===== src/rtl/udma_tx_arb_pkg.sv =====
// Shared types and data-alignment helper for the uDMA TX channel arbiter.
package udma_tx_arb_pkg;

  localparam int unsigned CH_ID_W = 3;

  typedef enum logic [1:0] {
    DS_BYTE = 2'd0,
    DS_HALF = 2'd1,
    DS_WORD = 2'd2
  } datasize_e;

  typedef struct packed {
    logic [CH_ID_W-1:0] ch_id;
    datasize_e          datasize;
    logic [1:0]         byte_off;
  } tag_t;

  typedef struct packed {
    logic [CH_ID_W-1:0] ch_id;
    logic [31:0]        data;
  } resp_t;

  // Encoding 3 is folded onto word so the enum never holds an undeclared value.
  function automatic datasize_e decode_ds(logic [1:0] raw);
    return (raw == 2'd3) ? DS_WORD : datasize_e'(raw);
  endfunction

  function automatic logic [31:0] align_data(logic [31:0] rdata, datasize_e ds, logic [1:0] off);
    logic [31:0] shifted;
    shifted = rdata >> {off, 3'b000};
    case (ds)
      DS_BYTE: return {24'h0, shifted[7:0]};
      DS_HALF: return {16'h0, shifted[15:0]};
      default: return shifted;
    endcase
  endfunction

endpackage


===== src/rtl/udma_sync_fifo.sv =====
// Generic synchronous FIFO with full/empty flags; Depth must be a power of two.
module udma_sync_fifo #(
  parameter int unsigned Width = 8,
  parameter int unsigned Depth = 4
) (
  input  logic             sys_clk_i,
  input  logic             rst_i,
  input  logic             push_i,
  input  logic [Width-1:0] wdata_i,
  input  logic             pop_i,
  output logic [Width-1:0] rdata_o,
  output logic             full_o,
  output logic             empty_o
);

  localparam int unsigned PtrW = (Depth > 1) ? $clog2(Depth) : 1;
  localparam int unsigned CntW = $clog2(Depth + 1);

  logic [Width-1:0] mem_q [Depth];
  logic [PtrW-1:0]  wptr_q, rptr_q;
  logic [CntW-1:0]  cnt_q;
  logic             do_push, do_pop;

  assign full_o  = (cnt_q == CntW'(Depth));
  assign empty_o = (cnt_q == '0);
  assign do_push = push_i && !full_o;
  assign do_pop  = pop_i && !empty_o;
  assign rdata_o = mem_q[rptr_q];

  always_ff @(posedge sys_clk_i or posedge rst_i) begin
    if (rst_i) begin
      wptr_q <= '0;
      rptr_q <= '0;
      cnt_q  <= '0;
    end else begin
      if (do_push) wptr_q <= wptr_q + PtrW'(1);
      if (do_pop)  rptr_q <= rptr_q + PtrW'(1);
      case ({do_push, do_pop})
        2'b10:   cnt_q <= cnt_q + CntW'(1);
        2'b01:   cnt_q <= cnt_q - CntW'(1);
        default: cnt_q <= cnt_q;
      endcase
    end
  end

  always_ff @(posedge sys_clk_i) begin
    if (do_push) mem_q[wptr_q] <= wdata_i;
  end

  assert property (@(posedge sys_clk_i) disable iff (rst_i) !(push_i && full_o))
    else $error("udma_sync_fifo: push while full");
  assert property (@(posedge sys_clk_i) disable iff (rst_i) !(pop_i && empty_o))
    else $error("udma_sync_fifo: pop while empty");

endmodule


===== src/rtl/udma_tx_ch_arbiter.sv =====
// Round-robin arbiter of N peripheral TX read channels onto one L2 read port,
// with in-order tag tracking and aligned, credit-limited response return.
module udma_tx_ch_arbiter
  import udma_tx_arb_pkg::*;
#(
  parameter int unsigned NUM_CH         = 4,
  parameter int unsigned L2_AWIDTH_NOAL = 12,
  parameter int unsigned DATA_WIDTH     = 32,
  parameter int unsigned OUTSTANDING    = 4
) (
  input  logic                               sys_clk_i,
  input  logic                               rst_i,
  input  logic [NUM_CH-1:0]                  ch_req_i,
  input  logic [NUM_CH*L2_AWIDTH_NOAL-1:0]   ch_addr_i,
  input  logic [NUM_CH*2-1:0]                ch_datasize_i,
  output logic [NUM_CH-1:0]                  ch_gnt_o,
  output logic [31:0]                        ch_data_o,
  output logic [NUM_CH-1:0]                  ch_valid_o,
  input  logic [NUM_CH-1:0]                  ch_ready_i,
  output logic                               l2_req_o,
  output logic [L2_AWIDTH_NOAL-1:0]          l2_addr_o,
  input  logic                               l2_gnt_i,
  input  logic [31:0]                        l2_rdata_i,
  input  logic                               l2_rvalid_i,
  output logic                               busy_o
);

  localparam int unsigned AW       = L2_AWIDTH_NOAL;
  localparam int unsigned CREDIT_W = $clog2(OUTSTANDING + 1);

  if (DATA_WIDTH != 32) begin : g_bad_width
    $error("udma_tx_ch_arbiter supports DATA_WIDTH == 32 only");
  end

  logic [CH_ID_W-1:0]  rr_q, rr_d;
  logic [CH_ID_W-1:0]  win_id, win_hi, win_lo;
  logic                found_hi, found_lo, win_valid;
  logic [AW-1:0]       win_addr;
  logic [1:0]          win_ds_raw;
  logic [CREDIT_W-1:0] credit_q, credit_d;
  logic                grant;

  tag_t  tag_in, tag_head;
  resp_t resp_in, resp_head;
  logic  tag_full, tag_empty, tag_pop;
  logic  resp_full, resp_empty, resp_push, resp_pop;

  // Two-pass priority search: first requester at/after rr_q, else first from 0.
  always_comb begin
    found_hi = 1'b0;
    found_lo = 1'b0;
    win_hi   = '0;
    win_lo   = '0;
    for (int j = 0; j < int'(NUM_CH); j++) begin
      if (ch_req_i[j]) begin
        if (!found_hi && (j >= int'(rr_q))) begin
          found_hi = 1'b1;
          win_hi   = CH_ID_W'(j);
        end
        if (!found_lo) begin
          found_lo = 1'b1;
          win_lo   = CH_ID_W'(j);
        end
      end
    end
    win_valid  = found_hi || found_lo;
    win_id     = found_hi ? win_hi : win_lo;
    win_addr   = '0;
    win_ds_raw = '0;
    for (int j = 0; j < int'(NUM_CH); j++) begin
      if (win_id == CH_ID_W'(j)) begin
        win_addr   = ch_addr_i[j*AW +: AW];
        win_ds_raw = ch_datasize_i[j*2 +: 2];
      end
    end
  end

  assign l2_req_o  = win_valid && (credit_q < CREDIT_W'(OUTSTANDING));
  assign l2_addr_o = l2_req_o ? {win_addr[AW-1:2], 2'b00} : '0;
  assign grant     = l2_req_o && l2_gnt_i;

  always_comb begin
    ch_gnt_o = '0;
    for (int j = 0; j < int'(NUM_CH); j++) begin
      ch_gnt_o[j] = grant && (win_id == CH_ID_W'(j));
    end
    rr_d = rr_q;
    if (grant) begin
      rr_d = (win_id == CH_ID_W'(NUM_CH - 1)) ? '0 : win_id + CH_ID_W'(1);
    end
  end

  assign tag_in  = '{ch_id: win_id, datasize: decode_ds(win_ds_raw), byte_off: win_addr[1:0]};
  assign tag_pop = l2_rvalid_i && !tag_empty;

  udma_sync_fifo #(
    .Width ($bits(tag_t)),
    .Depth (OUTSTANDING)
  ) u_tag_fifo (
    .sys_clk_i (sys_clk_i),
    .rst_i     (rst_i),
    .push_i    (grant),
    .wdata_i   (tag_in),
    .pop_i     (tag_pop),
    .rdata_o   (tag_head),
    .full_o    (tag_full),
    .empty_o   (tag_empty)
  );

  assign resp_push = tag_pop;
  assign resp_in   = '{ch_id: tag_head.ch_id,
                       data:  align_data(l2_rdata_i, tag_head.datasize, tag_head.byte_off)};

  udma_sync_fifo #(
    .Width ($bits(resp_t)),
    .Depth (OUTSTANDING)
  ) u_resp_fifo (
    .sys_clk_i (sys_clk_i),
    .rst_i     (rst_i),
    .push_i    (resp_push),
    .wdata_i   (resp_in),
    .pop_i     (resp_pop),
    .rdata_o   (resp_head),
    .full_o    (resp_full),
    .empty_o   (resp_empty)
  );

  // The response FIFO storage is the output register; only its head is exposed.
  always_comb begin
    ch_valid_o = '0;
    for (int j = 0; j < int'(NUM_CH); j++) begin
      ch_valid_o[j] = !resp_empty && (resp_head.ch_id == CH_ID_W'(j));
    end
  end

  assign ch_data_o = resp_empty ? '0 : resp_head.data;
  assign resp_pop  = |(ch_valid_o & ch_ready_i);

  always_comb begin
    credit_d = credit_q;
    case ({grant, resp_pop})
      2'b10:   credit_d = credit_q + CREDIT_W'(1);
      2'b01:   credit_d = credit_q - CREDIT_W'(1);
      default: credit_d = credit_q;
    endcase
  end

  always_ff @(posedge sys_clk_i or posedge rst_i) begin
    if (rst_i) begin
      rr_q     <= '0;
      credit_q <= '0;
    end else begin
      rr_q     <= rr_d;
      credit_q <= credit_d;
    end
  end

  assign busy_o = (credit_q != '0);

  assert property (@(posedge sys_clk_i) disable iff (rst_i) !(l2_rvalid_i && tag_empty))
    else $error("udma_tx_ch_arbiter: l2_rvalid_i with no read outstanding");
  assert property (@(posedge sys_clk_i) disable iff (rst_i)
                   !((grant && tag_full) || (resp_push && resp_full)))
    else $error("udma_tx_ch_arbiter: FIFO overflow");
  assert property (@(posedge sys_clk_i) disable iff (rst_i) credit_q <= CREDIT_W'(OUTSTANDING))
    else $error("udma_tx_ch_arbiter: credit out of range");

endmodule


===== config.mk =====
export PLATFORM = ihp-sg13g2
export DESIGN_NAME = udma_tx_ch_arbiter
export DESIGN_NICKNAME = d
export VERILOG_FILES = /design/src/rtl/udma_tx_arb_pkg.sv /design/src/rtl/udma_sync_fifo.sv /design/src/rtl/udma_tx_ch_arbiter.sv
export SDC_FILE = /design/constraint.sdc
export NUM_CORES = 1
export LEC_CHECK = 0
export BUFFER_PORTS_ARGS = -buffer_cell sg13g2_buf_2
export CAP_MARGIN = 20
export CORE_MARGIN = 22
export CORE_UTILIZATION = 55
export DETAILED_ROUTE_END_ITERATION = 6
export GPL_ROUTABILITY_DRIVEN = 0
export PLACE_DENSITY = 0.79
export SKIP_LAST_GASP = 1
export SYNTH_ARGS = -nofsm -noshare
export SYNTH_HDL_FRONTEND = slang
export SYNTH_SLANG_ARGS = --single-unit

===== constraint.sdc =====
create_clock -name sys_clk_i -period 1.7 [get_ports sys_clk_i]
set_input_delay 0.17 -clock sys_clk_i [delete_from_list [all_inputs] [get_ports sys_clk_i]]
set_output_delay 0.17 -clock sys_clk_i [all_outputs]
set_load 0.005 [all_outputs]

==> impl_metrics.tcl, run 1 <==
set metrics [dict create \
    path_max_fanout 5 \
    dp_slack_ps 37.3 \
    yosys_warnings 1 \
    path_buf_inv 4 \
    min_path_cells 3 \
    slew_headroom 0.825 \
    drcViolationCount 0 \
    tightest_slew_ps 438 \
    crit_path_end_kind "output port" \
    place_area_um2 19500 \
    p_comb_frac 0.331 \
    diodes 0 \
    die_x_um 221 \
    post-route-period-util 0.982 \
    hold_viol 0 \
    pwr-share-seq 0.456 \
    vdd_ir_drop_max_uv 11200 \
    dieArea_um2 48600 \
    drv_fanout 1 \
    avgSynthCellArea_um2 19.2 \
    synth_area_um2 17100 \
    outcome "finished, violations left" \
    drt_wl_total_um 36500 \
    start_kind "flip-flop" \
    cts.sinks 179 \
    hold_class "in -> reg" \
    grt-ovfl-total 0 \
    finalCriticalPeriod_ps 1670 \
    max_freq_ghz 0.599 \
    reg2reg_slack_ps 140 \
    dr.pass1.iters 5 \
    tap_cells 0 \
    metal2_usage 0.248 \
    viasPerCell 5.95 \
    layout_commonest_cell "dfrbpq_1" \
    violations "max-fanout violations" \
    wl_per_cell_um 28.4 \
    grt_pass1_vias 7881 \
    h-tree-depth 5 \
    syn_to_final_growth_pct 23.9 \
    cp_slowest_stage_delay_ps 200 \
    cp_cell_sequence "buf_8 -> a21o_1 -> a221oi_1 -> buf_2 -> buf_8 -> and2_1 -> a221oi_1 -> a21oi_1 -> buf_2" \
    power_switching_uw 5280 \
    track_usage 0.0997 \
    top_usage_layer "Metal2" \
    final_cell_mix "dfrbpq_1 (178), buf_2 (161), tiehi (160)" \
    maxCapViolCount 0 \
    nNetsFinal 1372 \
    path_clk_slew_ps 30 \
    p_leak_uw 0.742 \
    switching_share 0.270 \
    postCtsHoldBufs 0 \
    rsz0062_at_grt "yes" \
    finClkSkew_ps 6.81 \
    p_int_uw 14300 \
    crit_family "buffers and inverters" \
    core_um2 30600 \
    clk_path_buf_depth 3 \
    hold_start "l2_rvalid_i" \
    metal4_usage 0.00430 \
    hold_end "u_tag_fifo.cnt_q[0]" \
    grt_max_degree 17 \
    cts_tree "done" \
    fill_cells 1371 \
    hpwlAfterDp_um 28300 \
    power.density_nw_per_um2 922 \
    final_area_um2 21200 \
    drive_above_1_share 0.178 \
    worstPathArrival_ps 1500 \
    antenna_left 0 \
    portBuffers 151 \
    start_util 0.559 \
    p_clk_frac 0.213 \
    finalSetupViolCount 0 \
    cts_buffers 49 \
    num_vias 7634 \
    required_ps 1530 \
    synth_cell_type_count 36 \
    antenna_found_initial 0 \
    worst_path_max_delay_cell "dfrbpq_2" \
    setup-tns-final_ps 0 \
    ys_ff_latch 179 \
    rows 46 \
    insertion_delay_ps 370 \
    pin_count 154 \
    r2r-start "u_resp_fifo.rptr_q[0]" \
    dr.first_iter.drc_count 498 \
    drv_slew 0 \
    path_class "reg -> out" \
    synth_flop_cell "dfrbpq_1" \
    setup_slack_ps 29.8 \
    ctsRootBufferMaster "buf_8" \
    r2r_cells 7 \
    rr_endpoint "credit_q[2]" \
    grt_use_metal3 0.157 \
    grt_pass1_wl_um 55300 \
    syn_inst 893 \
    final_core_util 0.693 \
    die_h_um 221 \
    fin_hold_ws_ps 63.6 \
    yosysSeqAreaShare 0.512 \
]
## through the flow
stage	total power [µW]	instances
floorplan	13600	1053
global placement	15100	1215
detailed placement	15300	1215
CTS	19500	1279
global route	20500	1283
finish	19600	1283
## cell families after synthesis
kind of cell           count (synthesis)  share of synthesized area
multiplexers                         118                      0.173
AND/OR/NAND/NOR                      283                      0.135
AO/OA/AOI/OAI                        194                      0.111
other                                  2                   0.000847
flip-flops                           179                      0.512
XOR/XNOR                              13                     0.0110
buffers and inverters                104                     0.0576
## area by class of cell
class | count | area [µm²] | share of cell area
tie cells | 162 | 1180 | 0.0554
repair buffers | 255 | 2250 | 0.106
multi-input cells | 608 | 7370 | 0.347
inverters | 17 | 94.3 | 0.00444
clock inverters | 13 | 70.8 | 0.00333
flip-flops and latches | 179 | 8770 | 0.413
clock buffers | 49 | 1500 | 0.0708
## tightest hold or removal path, cell delays in order
cell and delay (ps):
buf_2 80, nand2b_2 70, xnor2_1 70
## synthesized netlist by cell type (7+ instances only)
cell type  instances  area share
and2_1            15      0.0079
a221oi_1          16       0.014
o21ai_1          121       0.064
inv_1             17      0.0054
nor2b_1           46       0.024
xnor2_1           12       0.010
a22oi_1           17       0.011
nand3_1            8      0.0042
nand2b_1          10      0.0053
buf_4             13       0.011
mux2_1            77       0.082
nand2_1          157       0.067
a21o_1             7      0.0052
dfrbpq_1         179        0.51
buf_2             45       0.024
nor2_1            15      0.0064
buf_1             25       0.011
nor3_1            14      0.0074
a21oi_1           32       0.017
mux4_1            41       0.091
## how the worst max path moves through the flow
stage / depth (start not counted) / startpoint / to / slack [ps]
after global routing: 9 / rr_q[1] / l2_addr_o[7] / -50
after global placement: 5 / u_tag_fifo.rptr_q[0] / u_resp_fifo.mem_q[2][28] / 120
after CTS: 9 / rr_q[1] / l2_addr_o[7] / -10
final: 9 / rr_q[1] / l2_addr_o[7] / 30
after floorplan: 9 / u_resp_fifo.rptr_q[0] / credit_q[1] / 330
after detailed placement: 5 / u_tag_fifo.rptr_q[0] / u_resp_fifo.mem_q[1][26] / 40
## sequential cells by signal (all words and copies together) (netlist names)
signal	flops
u_resp_fifo.mem_q	136
u_resp_fifo.rptr_q	2
u_tag_fifo.rptr_q	2
u_tag_fifo.wptr_q	2
u_resp_fifo.wptr_q	2
credit_q	3
u_resp_fifo.cnt_q	3
rr_q	2
u_tag_fifo.cnt_q	3
u_tag_fifo.mem_q	24
## power groups by stage
stage	clock network, µW	registers [µW]	logic [µW]
final	4170	8920	6490
after floorplan	0	8640	5010
after global placement	0	8910	6160
after global routing	4380	9050	7070
after detailed placement	0	8950	6300
after CTS	4180	8920	6410
## repair_timing
item | 4_1_cts | 5_1_grt
endpoints found under the setup margin | 34 | 27
gates resized for setup | 17 | 11
pin swaps | 2 | 8
setup buffers | 2 | 4
## routing by layer
| layer | wire length [µm] | share of wire |
|---|---|---|
| Metal2 | 19000 | 0.52 |
| Metal3 | 15900 | 0.44 |
| Metal4 | 1540 | 0.042 |
| Metal5 | 4 | 0.00011 |
Power figures use the tool's default switching activity.
==> run 2: changes to the inputs <==
- CELL_PAD_IN_SITES_DETAIL_PLACEMENT: default -> 2
- CELL_PAD_IN_SITES_GLOBAL_PLACEMENT: default -> 2
- CORE_UTILIZATION: 55 -> 40
- PLACE_DENSITY: 0.79 -> default
- PLACE_DENSITY_LB_ADDON: default -> 0.1
==> run 2 against run 1 <==
Compared with the run above: the run still ends with max-fanout violations unresolved; die area up 30%; clock power about the same; sequential cell count did not move; via count is 3.7% lower; fmax increased by 2.3%; critical path depth unchanged; register-to-register slack about the same; wire length grew 15%; non-clock buffer count grew 5; clock-buffer cell count unchanged.
==> impl_metrics.tcl, run 2 (same netlist as run 1, synthesis figures left out) <==
set metrics [dict create \
    rows 54 \
    fin_total_pwr_uw 20000 \
    drive_above_1_share 0.198 \
    max_freq_ghz 0.612 \
    cts_tree "done" \
    grt_pass1_wl_um 63400 \
    r2r_cells 5 \
    tightest_slew_ps 457 \
    clk_path_buf_depth 3 \
    largest_register_ffs 136 \
    min_path_cells 3 \
    drcViolationCount 0 \
    start_kind "flip-flop" \
    drv_fanout 1 \
    layout_commonest_cell "buf_2" \
    violations "max-fanout violations" \
    start_util 0.406 \
    top_register "u_resp_fifo.mem_q" \
    hpwlAfterDp_um 32800 \
    drv_slew 0 \
    syn_to_final_growth_pct 24.9 \
    antenna_left 0 \
    p_leak_uw 1.42 \
    track_usage 0.0890 \
    dr.first_iter.drc_count 244 \
    grt_pass1_vias 8587 \
    ctsRootBufferMaster "buf_8" \
    path_class "reg -> out" \
    wl_per_cell_um 32.5 \
    finClkSkew_ps 10.3 \
    grt_max_degree 17 \
    crit_path_end_kind "output port" \
    outcome "finished, violations left" \
    portBuffers 151 \
    finalSetupViolCount 0 \
    h-tree-depth 5 \
    dieArea_um2 63000 \
    hold_viol 0 \
    dr.pass1.iters 4 \
    postCtsHoldBufs 0 \
    antenna_found_initial 0 \
    die_h_um 251 \
    final_cell_mix "buf_2 (177), dfrbpq_1 (176), tiehi (160)" \
    maxCapViolCount 0 \
    required_ps 1530 \
    nNetsFinal 1377 \
    pin_count 154 \
    dp_cells 1218 \
    rsz0062_at_grt "yes" \
    path_clk_slew_ps 30 \
    cts_buffers 49 \
    core_um2 42200 \
    worstPathArrival_ps 1460 \
    vdd_ir_drop_max_uv 13800 \
    cts.sinks 179 \
    grt-ovfl-total 0 \
    reg.largest.list "u_resp_fifo.mem_q: 136 flops, u_tag_fifo.mem_q: 24 flops" \
    tap_cells 0 \
    reg2reg_slack_ps 130 \
    diodes 0 \
    slew_headroom 0.818 \
    power.density_nw_per_um2 933 \
    fill_cells 2577 \
    drt_wl_total_um 41900 \
    post-route-period-util 0.961 \
    path_max_fanout 8 \
    finalCriticalPeriod_ps 1630 \
    num_vias 7350 \
    viasPerCell 5.71 \
    die_x_um 251 \
    layout.cells.non_filler 1288 \
    hold_class "in -> reg" \
    insertion_delay_ps 370 \
]
==> run 2: area by class of cell <==
class | count | area (µm²) | share of cell area
timing repair buffer | 260 | 2400 | 0.112
tie | 162 | 1180 | 0.0550
sequential | 179 | 8770 | 0.410
clock inverter | 13 | 70.8 | 0.00331
clock buffer | 49 | 1500 | 0.0703
multi-input combinational | 608 | 7380 | 0.345
inverter | 17 | 92.5 | 0.00432
==> run 2: path summary, 6_finish.rpt <==
| path | to | startpoint |
|---|---|---|
| worst min register to register | u_resp_fifo.mem_q[2][13] | u_resp_fifo.mem_q[2][13] |
| worst min-delay path | u_resp_fifo.mem_q[2][29] | l2_rdata_i[29] |
| max in group asynchronous | rr_q[1] | rst_i |
| min in group asynchronous | credit_q[2] | rst_i |
| worst max register to register | u_resp_fifo.mem_q[2][12] | u_tag_fifo.rptr_q[0] |
| worst max-delay path | l2_addr_o[7] | rr_q[1] |
==> run 2: what timing repair did <==
action                                  in CTS  in global routing
endpoints found under the setup margin      75                 50
endpoints found under the hold margin        0                  0
setup buffers                                3                  5
pin swaps                                    0                  5
gates resized for setup                     24                 15
==> run 2: stage by stage <==
step                hold WS, ps  worst slack (ps)  area, µm²  TNS, ps  utilization
floorplan                   262               326      18300        0            -
global placement            271             -74.8      19600    -1290        0.464
detailed placement          278              -108      19600    -1670        0.464
CTS                        58.2              4.45      21300        0        0.504
global route               57.4             -64.4      21400     -209        0.507
finish                     67.3              67.1      21400        0        0.507
==> run 2: where the power goes <==
| group | switching (µW) | internal [µW] |
|---|---|---|
| clock network | 1380 | 2810 |
| registers | 717 | 8210 |
| logic | 3420 | 3430 |
| total | 5520 | 14500 |
==> run 2: worst max-delay path, cell delays in order (launching register included) <==
cell and delay (ps):
dfrbpq_2 220, buf_8 90, a21o_1 100, a221oi_1 120, buf_2 130, buf_8 90, and2_1 80, a221oi_1 50
a21oi_1 110, buf_2 110
==> run 2: metal layers <==
metal	wire length, µm	share of wire	global-route usage
Metal2	23100	0.55	0.222
Metal3	18400	0.44	0.141
Metal4	406	0.0097	0.00134
Metal5	0	0	0
